--- config.mk ---
export PLATFORM = ihp-sg13g2
export DESIGN_NAME = pipeline_hazard_ctrl
export DESIGN_NICKNAME = d
export VERILOG_FILES = /design/src/rtl/pipeline_hazard_ctrl.sv
export SDC_FILE = /design/constraint.sdc
export NUM_CORES = 1
export LEC_CHECK = 0
export ABC_CLOCK_PERIOD_IN_PS = 3250
export BUFFER_PORTS_ARGS = -buffer_cell sg13g2_buf_2
export CAP_MARGIN = 20
export CORE_AREA = 18 18 81 84
export CTS_CLUSTER_DIAMETER = 120
export DETAILED_ROUTE_END_ITERATION = 8
export DIE_AREA = 0 0 99 102
export MAX_ROUTING_LAYER = Metal4
export SLEW_MARGIN = 15
export SYNTH_ARGS = -nofsm -noshare
export SYNTH_HDL_FRONTEND = slang
export SYNTH_SLANG_ARGS = --single-unit
--- constraint.sdc ---
create_clock -name clk -period 3.25 [get_ports clk]
set_input_delay 0.8125 -clock clk [delete_from_list [all_inputs] [get_ports clk]]
set_output_delay 0.8125 -clock clk [all_outputs]
set_load 0.005 [all_outputs]
--- src/rtl/pipeline_hazard_ctrl.sv ---
// pipeline_hazard_ctrl: stall/flush/hold control for load-use, jump and memory-wait hazards.
// Define HAZARD_STATS_EN to add saturating stall_cycles and flush_count statistics ports.
module pipeline_hazard_ctrl (
  input  logic       clk,
  input  logic       rst,
  input  logic       idex_mem_read,
  input  logic [4:0] idex_rt,
  input  logic       idex_jump,
  input  logic [4:0] ifid_rs,
  input  logic [4:0] ifid_rt,
  input  logic       mem_req,
  input  logic       mem_ready,
  output logic       pc_write,
  output logic       ifid_write,
  output logic       ifid_flush,
  output logic       idex_bubble,
  output logic       idex_hold,
  output logic       exmem_hold,
  output logic [1:0] state
`ifdef HAZARD_STATS_EN
  ,
  output logic [15:0] stall_cycles,
  output logic [15:0] flush_count
`endif
);
  typedef enum logic [1:0] {RUN = 2'd0, LOAD_STALL = 2'd1, FLUSH = 2'd2, MEM_WAIT = 2'd3} state_t;
  state_t st, nxt;
  logic luh, memstall, do_stall, do_flush, do_luh;
  assign luh = idex_mem_read && idex_rt != 5'd0 && (idex_rt == ifid_rs || idex_rt == ifid_rt);
  assign memstall = mem_req && !mem_ready;
  // MEM_WAIT holds on mem_ready alone; jump and load-use are only honoured from RUN
  assign do_stall = !rst && (st == MEM_WAIT ? !mem_ready : memstall);
  assign do_flush = !rst && st == RUN && !memstall && idex_jump;
  assign do_luh = !rst && st == RUN && !memstall && !idex_jump && luh;
  assign nxt = rst ? RUN : do_stall ? MEM_WAIT : do_flush ? FLUSH : do_luh ? LOAD_STALL : RUN;
  assign pc_write = !rst && !do_stall && !do_luh;
  assign ifid_write = pc_write;
  assign ifid_flush = rst || do_flush;
  assign idex_bubble = rst || do_flush || do_luh;
  assign idex_hold = do_stall;
  assign exmem_hold = do_stall;
  assign state = st;
  always_ff @(posedge clk) begin
    if (rst) st <= RUN;
    else st <= nxt;
  end
`ifdef HAZARD_STATS_EN
  always_ff @(posedge clk) begin
    if (rst) begin
      stall_cycles <= '0;
      flush_count <= '0;
    end else begin
      if (!pc_write && stall_cycles != 16'hFFFF) stall_cycles <= stall_cycles + 16'd1;
      if (do_flush && flush_count != 16'hFFFF) flush_count <= flush_count + 16'd1;
    end
  end
`endif
endmodule

==> run_results.csv, run 1 <==
group,metric,value,unit
power_and_ir_drop,leakagePower,207,nW
global_route,grt_start_max_net_pins,5,
setup_path,required,2.44,ns
floorplan,chipHeight,102,um
global_route,antenna_found_initial,0,
sta,max_freq,0.427,GHz
clock_network,postCtsSetupBuffers,0,
detailed_routing,postRouteAntennaNets,0,
flow_run,maxCapViolCount,0,
clock_network,clockBufferDepth,2,
synthesis,syn_inst,36,
synthesis,seq_area_frac_synth,21.3,%
sta,tns,0,ns
clock_network,htreeDepth,1,
sta,setup_viol,0,
place,hpwl,1.37,mm
clock_network,clock_latency,0.12,ns
power_and_ir_drop,p_total,0.0893,mW
synthesis,syn_area_per_cell,12.8,sq um
setup_path,cpLargestDelayFamily,"simple AND/OR/NAND/NOR gates",
floorplan,ios,29,
layout,antennaDiodeCount,0,
layout,fillers,300,
detailed_routing,drt_iter0_drc,24,
setup_path,cp_common_cell,"buf_2",
detailed_routing,drc_errors,0,
setup_path,arrival,1.53,ns
setup_path,startpoint_type,"primary input",
floorplan,nWellTaps,0,
floorplan,coreArea,4010,sq um
place,io_buffers,28,
global_route,grt_overflow_total,0,
power_and_ir_drop,peakVddDrop,0.000166,V
detailed_routing,vias,328,
synthesis,synth.distinct_cells,18,
synthesis,synth_warnings,1,
min_path,hold_path_class,"reg -> reg",
synthesis,netlist_area,459,sq um
sta,max-slew-margin-rel,94.3,%
detailed_routing,wl_per_cell,23.0,um
sta,rsz0062_at_grt,"false",
clock_network,ctsResizeCount,0,
layout,largest_reg_flops,2,
floorplan,row_count,17,
setup_path,crit_type,"in -> out",
setup_path,cpMaxStageDelayCell,"nand4_1",
detailed_routing,drt-metal2-wl,562,um
sta,hold_viol_final,0,
detailed_routing,routed_via_density,4.97,
layout,fin_cells,66,
sta,hold_ws,0.404,ns
setup_path,r2r_slack,2.43,ns
clock_network,clk_pin_slew,0.02,ns
floorplan,die_area,10100,sq um
clock_network,cts_buffers,3,
setup_path,crit_buf_inv,2,
detailed_routing,first_pass_iters,4,
power_and_ir_drop,cellPowerDensity,122,nW/um^2
detailed_routing,route.metal4.wl,2,um
global_route,grt_pass1_vias,377,
clock_network,cts_root_buf,"buf_2",
sta,finalMaxSlewViolations,0,
layout,area_growth,59.7,%
sta,skew,0.000382,ns
sta,finalCritPeriodShare,72.0,%
detailed_routing,routed_wl,1.52,mm
layout,fin_nets,89,
sta,period_minus_slack,2.34,ns
sta,fanout_violations,0,
clock_network,hold_buffers,0,
clock_network,clock_sinks,2,
clock_network,cts_tree,"built",
setup_path,critical_path.cell_chain,"buf_2, nor2b_1, nor4_2, nand4_1, o21ai_1, nor2_1, buf_2",
floorplan,initial_utilization,11.4,%
setup_path,critical_path.endpoint_type,"output pin",
floorplan,die_x,99,um
synthesis,synth_seq_cells,2,
detailed_routing,metal3_wirelength,954,um
global_route,grt_use_total,3.01,%
setup_path,critPathMaxStageDelay,0.17,ns
setup_path,crit_fanout,2,
layout,drive_gt1_share,48.5,%
layout,final_core_util,18.3,%
place,place_inst,63,
outcome,status,"complete, no violations",
global_route,grt_pass1_wl,2.34,mm
sta,tightest_slew,0.144,ns
place,finalWeightedCongestion,0.678,
synth_stat cells:
cell       n  area share [%]
inv_1      2             2.4
or3_1      1             2.8
a21oi_1    1             2.0
or2_1      1             2.0
dfrbpq_1   2              21
o21ai_1    1             2.0
nor4_2     1             4.7
a22oi_1    1             2.4
nor4_1     1             2.4
nand2b_1   2             4.0
xor2_1    10              32
nor2b_1    1             2.0
nand2_1    2             3.2
nand4_1    1             2.4
buf_1      2             3.2
nor2_1     4             6.3
tiehi      1             1.6
nor3_1     2             4.0
tightest hold or removal path, cell delays in order (launching register included):
cell and delay [ns]:
dfrbpq_1 0.20, nor4_2 0.06, nand2_1 0.06, nand2_1 0.06
path summary, 6_finish.rpt:
| path | to | startpoint | cells past startpoint |
|---|---|---|---|
| min | state[1] | state[0] | 3 |
| max | pc_write | mem_req | 7 |
| max reg2reg | state[0] | state[1] | 3 |
| min reg2reg | state[1] | state[0] | 3 |
area by class of cell:
type | count | area (sq um) | area share, %
timing repair buffer | 28 | 254 | 34.7
multi-input combinational | 29 | 328 | 44.8
sequential | 2 | 98.0 | 13.4
clock buffer | 3 | 27.2 | 3.71
inverter | 2 | 10.9 | 1.49
tie | 2 | 14.5 | 1.98
power breakdown:
| part | switching, mW | total (mW) | internal, mW |
|---|---|---|---|
| sequential | 0.000816 | 0.0360 | 0.0352 |
| combinational | 0.0117 | 0.0279 | 0.0162 |
| clock | 0.00728 | 0.0253 | 0.0178 |
per-layer routing:
| layer | track usage [%] | vias up | part of all wire [%] |
|---|---|---|---|
| Metal1 | - | 176 | - |
| Metal5 | - | - | 0 |
| Metal4 | 0 | 0 | 0.13 |
| Metal3 | 4.65 | 2 | 63 |
| Metal2 | 3.95 | 150 | 37 |
logic make-up after synthesis:
logic type,after synthesis,share of synthesized area [%]
other,1,1.58
xor gates and xnor gates,10,31.6
AOI/OAI and AO/OA,3,6.32
and+or+nand+nor,16,33.6
buffers and inverters,4,5.53
DFF,2,21.3
cells in the final DEF (no fill, tap or decap), drive strengths merged, types with 2 or more instances in the layout:
| cell type | instances |
|---|---|
| nor2 | 4 |
| nor3 | 2 |
| buf | 31 |
| dfrbpq | 2 |
| inv | 2 |
| xor2 | 10 |
| nand2b | 2 |
| tiehi | 2 |
| nand2 | 2 |
| nor4 | 2 |
metrics by stage:
stage | area, sq um | setup slack, ns
after floorplan | 466 | 1.06
after global placement | 706 | 0.912
after detailed placement | 706 | 0.890
after CTS | 733 | 0.890
after global routing | 733 | 0.808
final | 733 | 0.910
No activity file was read; power rests on OpenSTA's default activity.
==> run 2: changes to the inputs <==
- ABC_CLOCK_PERIOD_IN_PS: 3250 -> 2360
- clock period: 3.25 -> 2.36 ns (I/O delays scaled with it)
==> run 2 against run 1 <==
  * Largest cell class unchanged
  * Critical path type unchanged
  * Largest power group unchanged
  * Highest routed layer is now Metal3
  * Final cell count did not move
  * Critical path depth unchanged
  * Design area unchanged
  * Wire length grew 1.6%
==> run_results.csv, run 2 (same netlist as run 1, synthesis figures left out) <==
group,metric,value,unit
setup_path,r2r-start,"state[1]",
sta,hold_viol_final,0,
layout,drive_gt1_share,48.5,%
floorplan,initial_utilization,11.4,%
power_and_ir_drop,peakVddDrop,0.000264,V
min_path,min_from,"state[0]",
clock_network,hold_buffers,0,
layout,mostFrequentLayoutCells,"31 x buf_2, 10 x xor2_1, 4 x nor2_1",
power_and_ir_drop,p_total,0.123,mW
sta,period_minus_slack,1.90,ns
detailed_routing,routed_wl,1.54,mm
place,finalWeightedCongestion,0.678,
sta,hold_ws,0.405,ns
global_route,antenna_found_initial,0,
setup_path,reg2reg_to,"state[0]",
setup_path,r2r_slack,1.53,ns
floorplan,row_count,17,
floorplan,nWellTaps,0,
sta,rsz0062_at_grt,"false",
floorplan,chipHeight,102,um
sta,setup_viol,0,
setup_path,crit_fanout,2,
clock_network,clk_pin_slew,0.02,ns
detailed_routing,drc_errors,0,
floorplan,die_area,10100,sq um
sta,finalMaxSlewViolations,0,
min_path,hold_end,"state[1]",
sta,max_freq,0.525,GHz
place,io_buffers,28,
outcome,status,"complete, no violations",
layout,area_growth,59.7,%
clock_network,cts_buffers,3,
place,place_area,706,sq um
global_route,grt_use_total,2.99,%
setup_path,required,1.77,ns
detailed_routing,postRouteAntennaNets,0,
sta,tns,0,ns
clock_network,cts_root_buf,"buf_2",
min_path,min_path_cells,3,
clock_network,clock_latency,0.12,ns
sta,finalCritPeriodShare,80.7,%
sta,max-slew-margin-rel,93.5,%
power_and_ir_drop,leakagePower,205,nW
clock_network,htreeDepth,1,
layout,mostFrequentLayoutCell,"buf_2",
power_and_ir_drop,cellPowerDensity,168,nW/um^2
setup_path,arrival,1.31,ns
sta,skew,0.000382,ns
floorplan,coreArea,4010,sq um
setup_path,startpoint_type,"primary input",
layout,finalInstanceArea,733,sq um
setup_path,crit_type,"in -> out",
clock_network,cts_tree,"built",
detailed_routing,wl_per_cell,23.4,um
flow_run,maxCapViolCount,0,
floorplan,die_x,99,um
setup_path,r2r_cells,3,
global_route,grt_pass1_wl,2.30,mm
setup_path,cp-startpoint,"mem_req",
clock_network,postCtsSetupBuffers,0,
layout,largest_reg_flops,2,
floorplan,ios,29,
clock_network,clock_sinks,2,
layout,antennaDiodeCount,0,
min_path,hold_path_class,"reg -> reg",
layout,fillers,304,
detailed_routing,vias,333,
detailed_routing,drt_iter0_drc,18,
detailed_routing,first_pass_iters,2,
global_route,grt_start_max_net_pins,5,
sta,tightest_slew,0.162,ns
global_route,grt_pass1_vias,362,
detailed_routing,routed_via_density,5.05,
clock_network,ctsResizeCount,0,
setup_path,critical_path.endpoint_type,"output pin",
layout,fin_nets,89,
clock_network,clockBufferDepth,2,
global_route,grt_overflow_total,0,
sta,fanout_violations,0,
run 2: cell counts in the layout (fill, tap and decap cells not counted):
Identical to the previous run, type by type.
run 2: worst max-delay path, stage by stage:
cell and delay, ns:
buf_2 0.06, nor2b_1 0.07, nor4_2 0.12, nand4_1 0.17, o21ai_1 0.15, nor2_1 0.07
buf_2 0.09
run 2: final cells by class:
cell class | count | area, sq um | area share, %
inverters | 2 | 10.9 | 1.49
tie cells | 2 | 14.5 | 1.98
repair buffers | 28 | 254 | 34.7
flip-flops and latches | 2 | 98.0 | 13.4
multi-input cells | 29 | 328 | 44.8
clock buffers | 3 | 27.2 | 3.71
run 2: how the worst max path moves through the flow:
stage,end,slack [ns],cells past startpoint
finish,pc_write,0.46,7
global route,pc_write,0.35,7
CTS,ifid_write,0.44,7
detailed placement,ifid_write,0.44,7
global placement,pc_write,0.47,7
floorplan,pc_write,0.62,6
run 2: per-layer routing:
metal   wire length [um]  track usage (%)  share of wire, %
Metal2               584             4.00                38
Metal3               960             4.57                62
Metal4                 0                0                 0
Metal5                 0                -                 0
run 2: per-stage QoR:
step / cells / worst slack (ns) / utilization [%]
floorplan: 37 / 0.615 / -
global placement: 63 / 0.467 / 17.6
detailed placement: 63 / 0.441 / 17.6
CTS: 66 / 0.441 / 18.3
global route: 66 / 0.352 / 18.3
finish: 66 / 0.455 / 18.3
run 2: report_power, final:
group	total, mW	switching (mW)	internal [mW]
Combinational	0.0385	0.0162	0.0223
Sequential	0.0497	0.00114	0.0485
Clock	0.0348	0.0100	0.0246
==> run 3: changes to the inputs <==
- ABC_AREA: unset -> 1
- ABC_CLOCK_PERIOD_IN_PS: 2360 -> 1560
- clock period: 2.36 -> 1.56 ns (I/O delays scaled with it)
==> run 3 against run 2 <==
  * Register-to-register slack worse by 0.70 ns
  * Die area is the same
  * First-iteration DRC count up 44%
  * Setup slack lost 0.30 ns
  * Utilization rose by 1.5 points
  * Non-clock buffer count stayed put
  * Design area up 8.4%
  * Clock-buffer cell count is the same
  * Critical path depth increased by 3
==> run_results.csv, run 3 <==
group,metric,value,unit
floorplan,coreArea,4010,sq um
power_and_ir_drop,peakVddDrop,0.000188,V
synthesis,netlist_area,521,sq um
power_and_ir_drop,seq_power_share,39.2,%
floorplan,die_area,10100,sq um
detailed_routing,first_pass_iters,2,
floorplan,chipHeight,102,um
outcome,status,"complete, no violations",
power_and_ir_drop,p_total,0.189,mW
clock_network,cts_tree,"built",
sta,rsz0062_at_grt,"false",
clock_network,htreeDepth,1,
layout,area_growth,52.6,%
sta,period_minus_slack,1.40,ns
min_path,hold_path_class,"reg -> reg",
layout,mostFrequentLayoutCell,"buf_2",
power_and_ir_drop,clkPwrFrac,28.6,%
power_and_ir_drop,cellPowerDensity,238,nW/um^2
sta,hold_viol_final,0,
synthesis,synth_warnings,1,
global_route,grt_overflow_total,0,
place,io_buffers,28,
detailed_routing,routed_via_density,4.39,
detailed_routing,wl_per_cell,21.9,um
clock_network,ctsResizeCount,0,
place,hpwl,1.49,mm
synthesis,synth_area_leaders,"xnor2_1 20%, dfrbpq_1 19%, nand2_1 9.8%, xor2_1 8.4%, nor2_1 7.0%",
sta,setup_viol,0,
setup_path,arrival,1.01,ns
synthesis,yosysTopAreaCell,"xnor2_1",
clock_network,clock_sinks,2,
setup_path,reg2reg_to,"state[0]",
sta,tns,0,ns
layout,fin_nets,97,
clock_network,clk_pin_slew,0.02,ns
floorplan,die_x,99,um
layout,drive_gt1_share,51.4,%
setup_path,startpoint_type,"primary input",
clock_network,cts_buffers,3,
detailed_routing,routed_wl,1.62,mm
setup_path,critPathMaxStageDelay,0.10,ns
synthesis,yosys-top-cells-count,"7 x nand2_1, 7 x xnor2_1, 5 x nor2_1",
synthesis,synth_top_area_share,19.5,%
clock_network,hold_buffers,0,
flow_run,maxCapViolCount,0,
setup_path,endpoint,"pc_write",
setup_path,r2r_slack,0.83,ns
global_route,grt_pass1_vias,414,
power_and_ir_drop,p_int,0.145,mW
setup_path,cpMaxStageDelayCell,"xnor2_1",
floorplan,ios,29,
layout,fillers,310,
sta,max_freq,0.712,GHz
synthesis,seq_area_frac_synth,18.8,%
setup_path,r2r_cells,4,
detailed_routing,postRouteAntennaNets,0,
sta,fanout_violations,0,
floorplan,initial_utilization,13.0,%
detailed_routing,drc_errors,0,
setup_path,cpLargestDelayFamily,"simple AND/OR/NAND/NOR gates",
floorplan,nWellTaps,0,
setup_path,r2r-start,"state[1]",
power_and_ir_drop,switching_share,23.4,%
power_and_ir_drop,power_switching,0.0443,mW
detailed_routing,drt_iter0_drc,26,
floorplan,row_count,17,
global_route,grt_start_max_net_pins,4,
global_route,antenna_found_initial,0,
synthesis,synth_ff_type,"dfrbpq_1",
place,place_area,767,sq um
clock_network,cts_root_buf,"buf_2",
sta,max-slew-margin-rel,90.6,%
setup_path,cp_common_cell,"nand2_1",
synthesis,syn_area_per_cell,11.8,sq um
synthesis,synth_seq_cells,2,
layout,largest_reg_flops,2,
setup_path,required,1.17,ns
sta,finalMaxSlewViolations,0,
setup_path,critical_path.endpoint_type,"output pin",
clock_network,clock_latency,0.13,ns
sta,finalCritPeriodShare,90.0,%
sta,skew,0.000374,ns
detailed_routing,vias,325,
setup_path,cp_num_cells,10,
setup_path,critical_path.cell_chain,"buf_2, xnor2_1, nand2_1, nor2_1, nand2_1, nand2_1, nand2_2, nand2_2, nor2b_2, buf_2",
clock_network,postCtsSetupBuffers,0,
layout,finalInstanceArea,795,sq um
synthesis,synth.distinct_cells,18,
setup_path,cp-startpoint,"idex_rt[4]",
synthesis,syn_inst,44,
power_and_ir_drop,leakagePower,202,nW
global_route,grt_use_total,3.18,%
power_and_ir_drop,power_frac_comb,32.2,%
sta,tightest_slew,0.237,ns
setup_path,crit_type,"in -> out",
place,finalWeightedCongestion,0.645,
clock_network,clockBufferDepth,2,
layout,antennaDiodeCount,0,
setup_path,crit_buf_inv,2,
setup_path,crit_fanout,3,
layout,mostFrequentLayoutCells,"31 x buf_2, 7 x xnor2_1, 7 x nand2_1, 5 x nor2_1",
global_route,grt_pass1_wl,2.46,mm
[run 3: cell type report]
| type | instances | area, sq um | area share [%] |
|---|---|---|---|
| multi-input combinational | 35 | 374 | 47.0 |
| timing repair buffer | 28 | 254 | 32.0 |
| sequential | 2 | 98.0 | 12.3 |
| clock buffer | 3 | 27.2 | 3.42 |
| inverter | 4 | 27.2 | 3.42 |
| tie | 2 | 14.5 | 1.83 |
[run 3: kinds of logic (layout without fill, tap and decap cells)]
kind of cell | Yosys count | after routing | synth area share (%)
xor gates and xnor gates | 10 | 10 | 27.9
AOI/OAI and AO/OA | 1 | 1 | 2.79
and+or+nand+nor | 24 | 24 | 41.1
buffers and inverters | 6 | 35 | 8.01
DFF | 2 | 2 | 18.8
other | 1 | 2 | 1.39
[run 3: through the flow]
stage               util (%)  hold slack [ns]  std cells  setup WS (ns)
finish                  19.8            0.449         74          0.156
detailed placement      19.1            0.450         71          0.137
global route            19.8            0.476         74         0.0543
global placement        19.1            0.426         71          0.157
CTS                     19.8            0.460         74          0.135
floorplan                  -            0.404         45          0.289
[run 3: worst min-delay path by stage]
stage | cells after the start | slack (ns) | from | to
3_5_place_dp | 4 | 0.45 | state[0] | state[1]
6_report | 4 | 0.45 | state[0] | state[1]
3_3_place_gp | 4 | 0.43 | state[0] | state[1]
4_1_cts | 4 | 0.46 | state[0] | state[1]
2_1_floorplan | 4 | 0.40 | state[0] | state[1]
5_1_grt | 3 | 0.48 | idex_jump | state[1]
[run 3: worst reg2reg max path: cells and delay by family (launching register included)]
kind	cells	stage delay (ns)
buffers and inverters	1	0.10
flip-flops	1	0.19
AND/OR/NAND/NOR	3	0.32
[run 3: power by group through the flow]
stage	combinational, mW	sequential, mW	clock [mW]
floorplan	0.0286	0.0745	0
global placement	0.0601	0.0746	0
detailed placement	0.0617	0.0747	0
CTS	0.0619	0.0742	0.0558
global route	0.0682	0.0743	0.0622
finish	0.0609	0.0742	0.0541
[run 3: layer usage]
metal   up-vias  track usage, %  routed length (um)
Metal5        -               -                   0
Metal4        0               0                   8
Metal3        4            4.46                 846
Metal2      130            4.75                 762
Metal1      191               -                   -
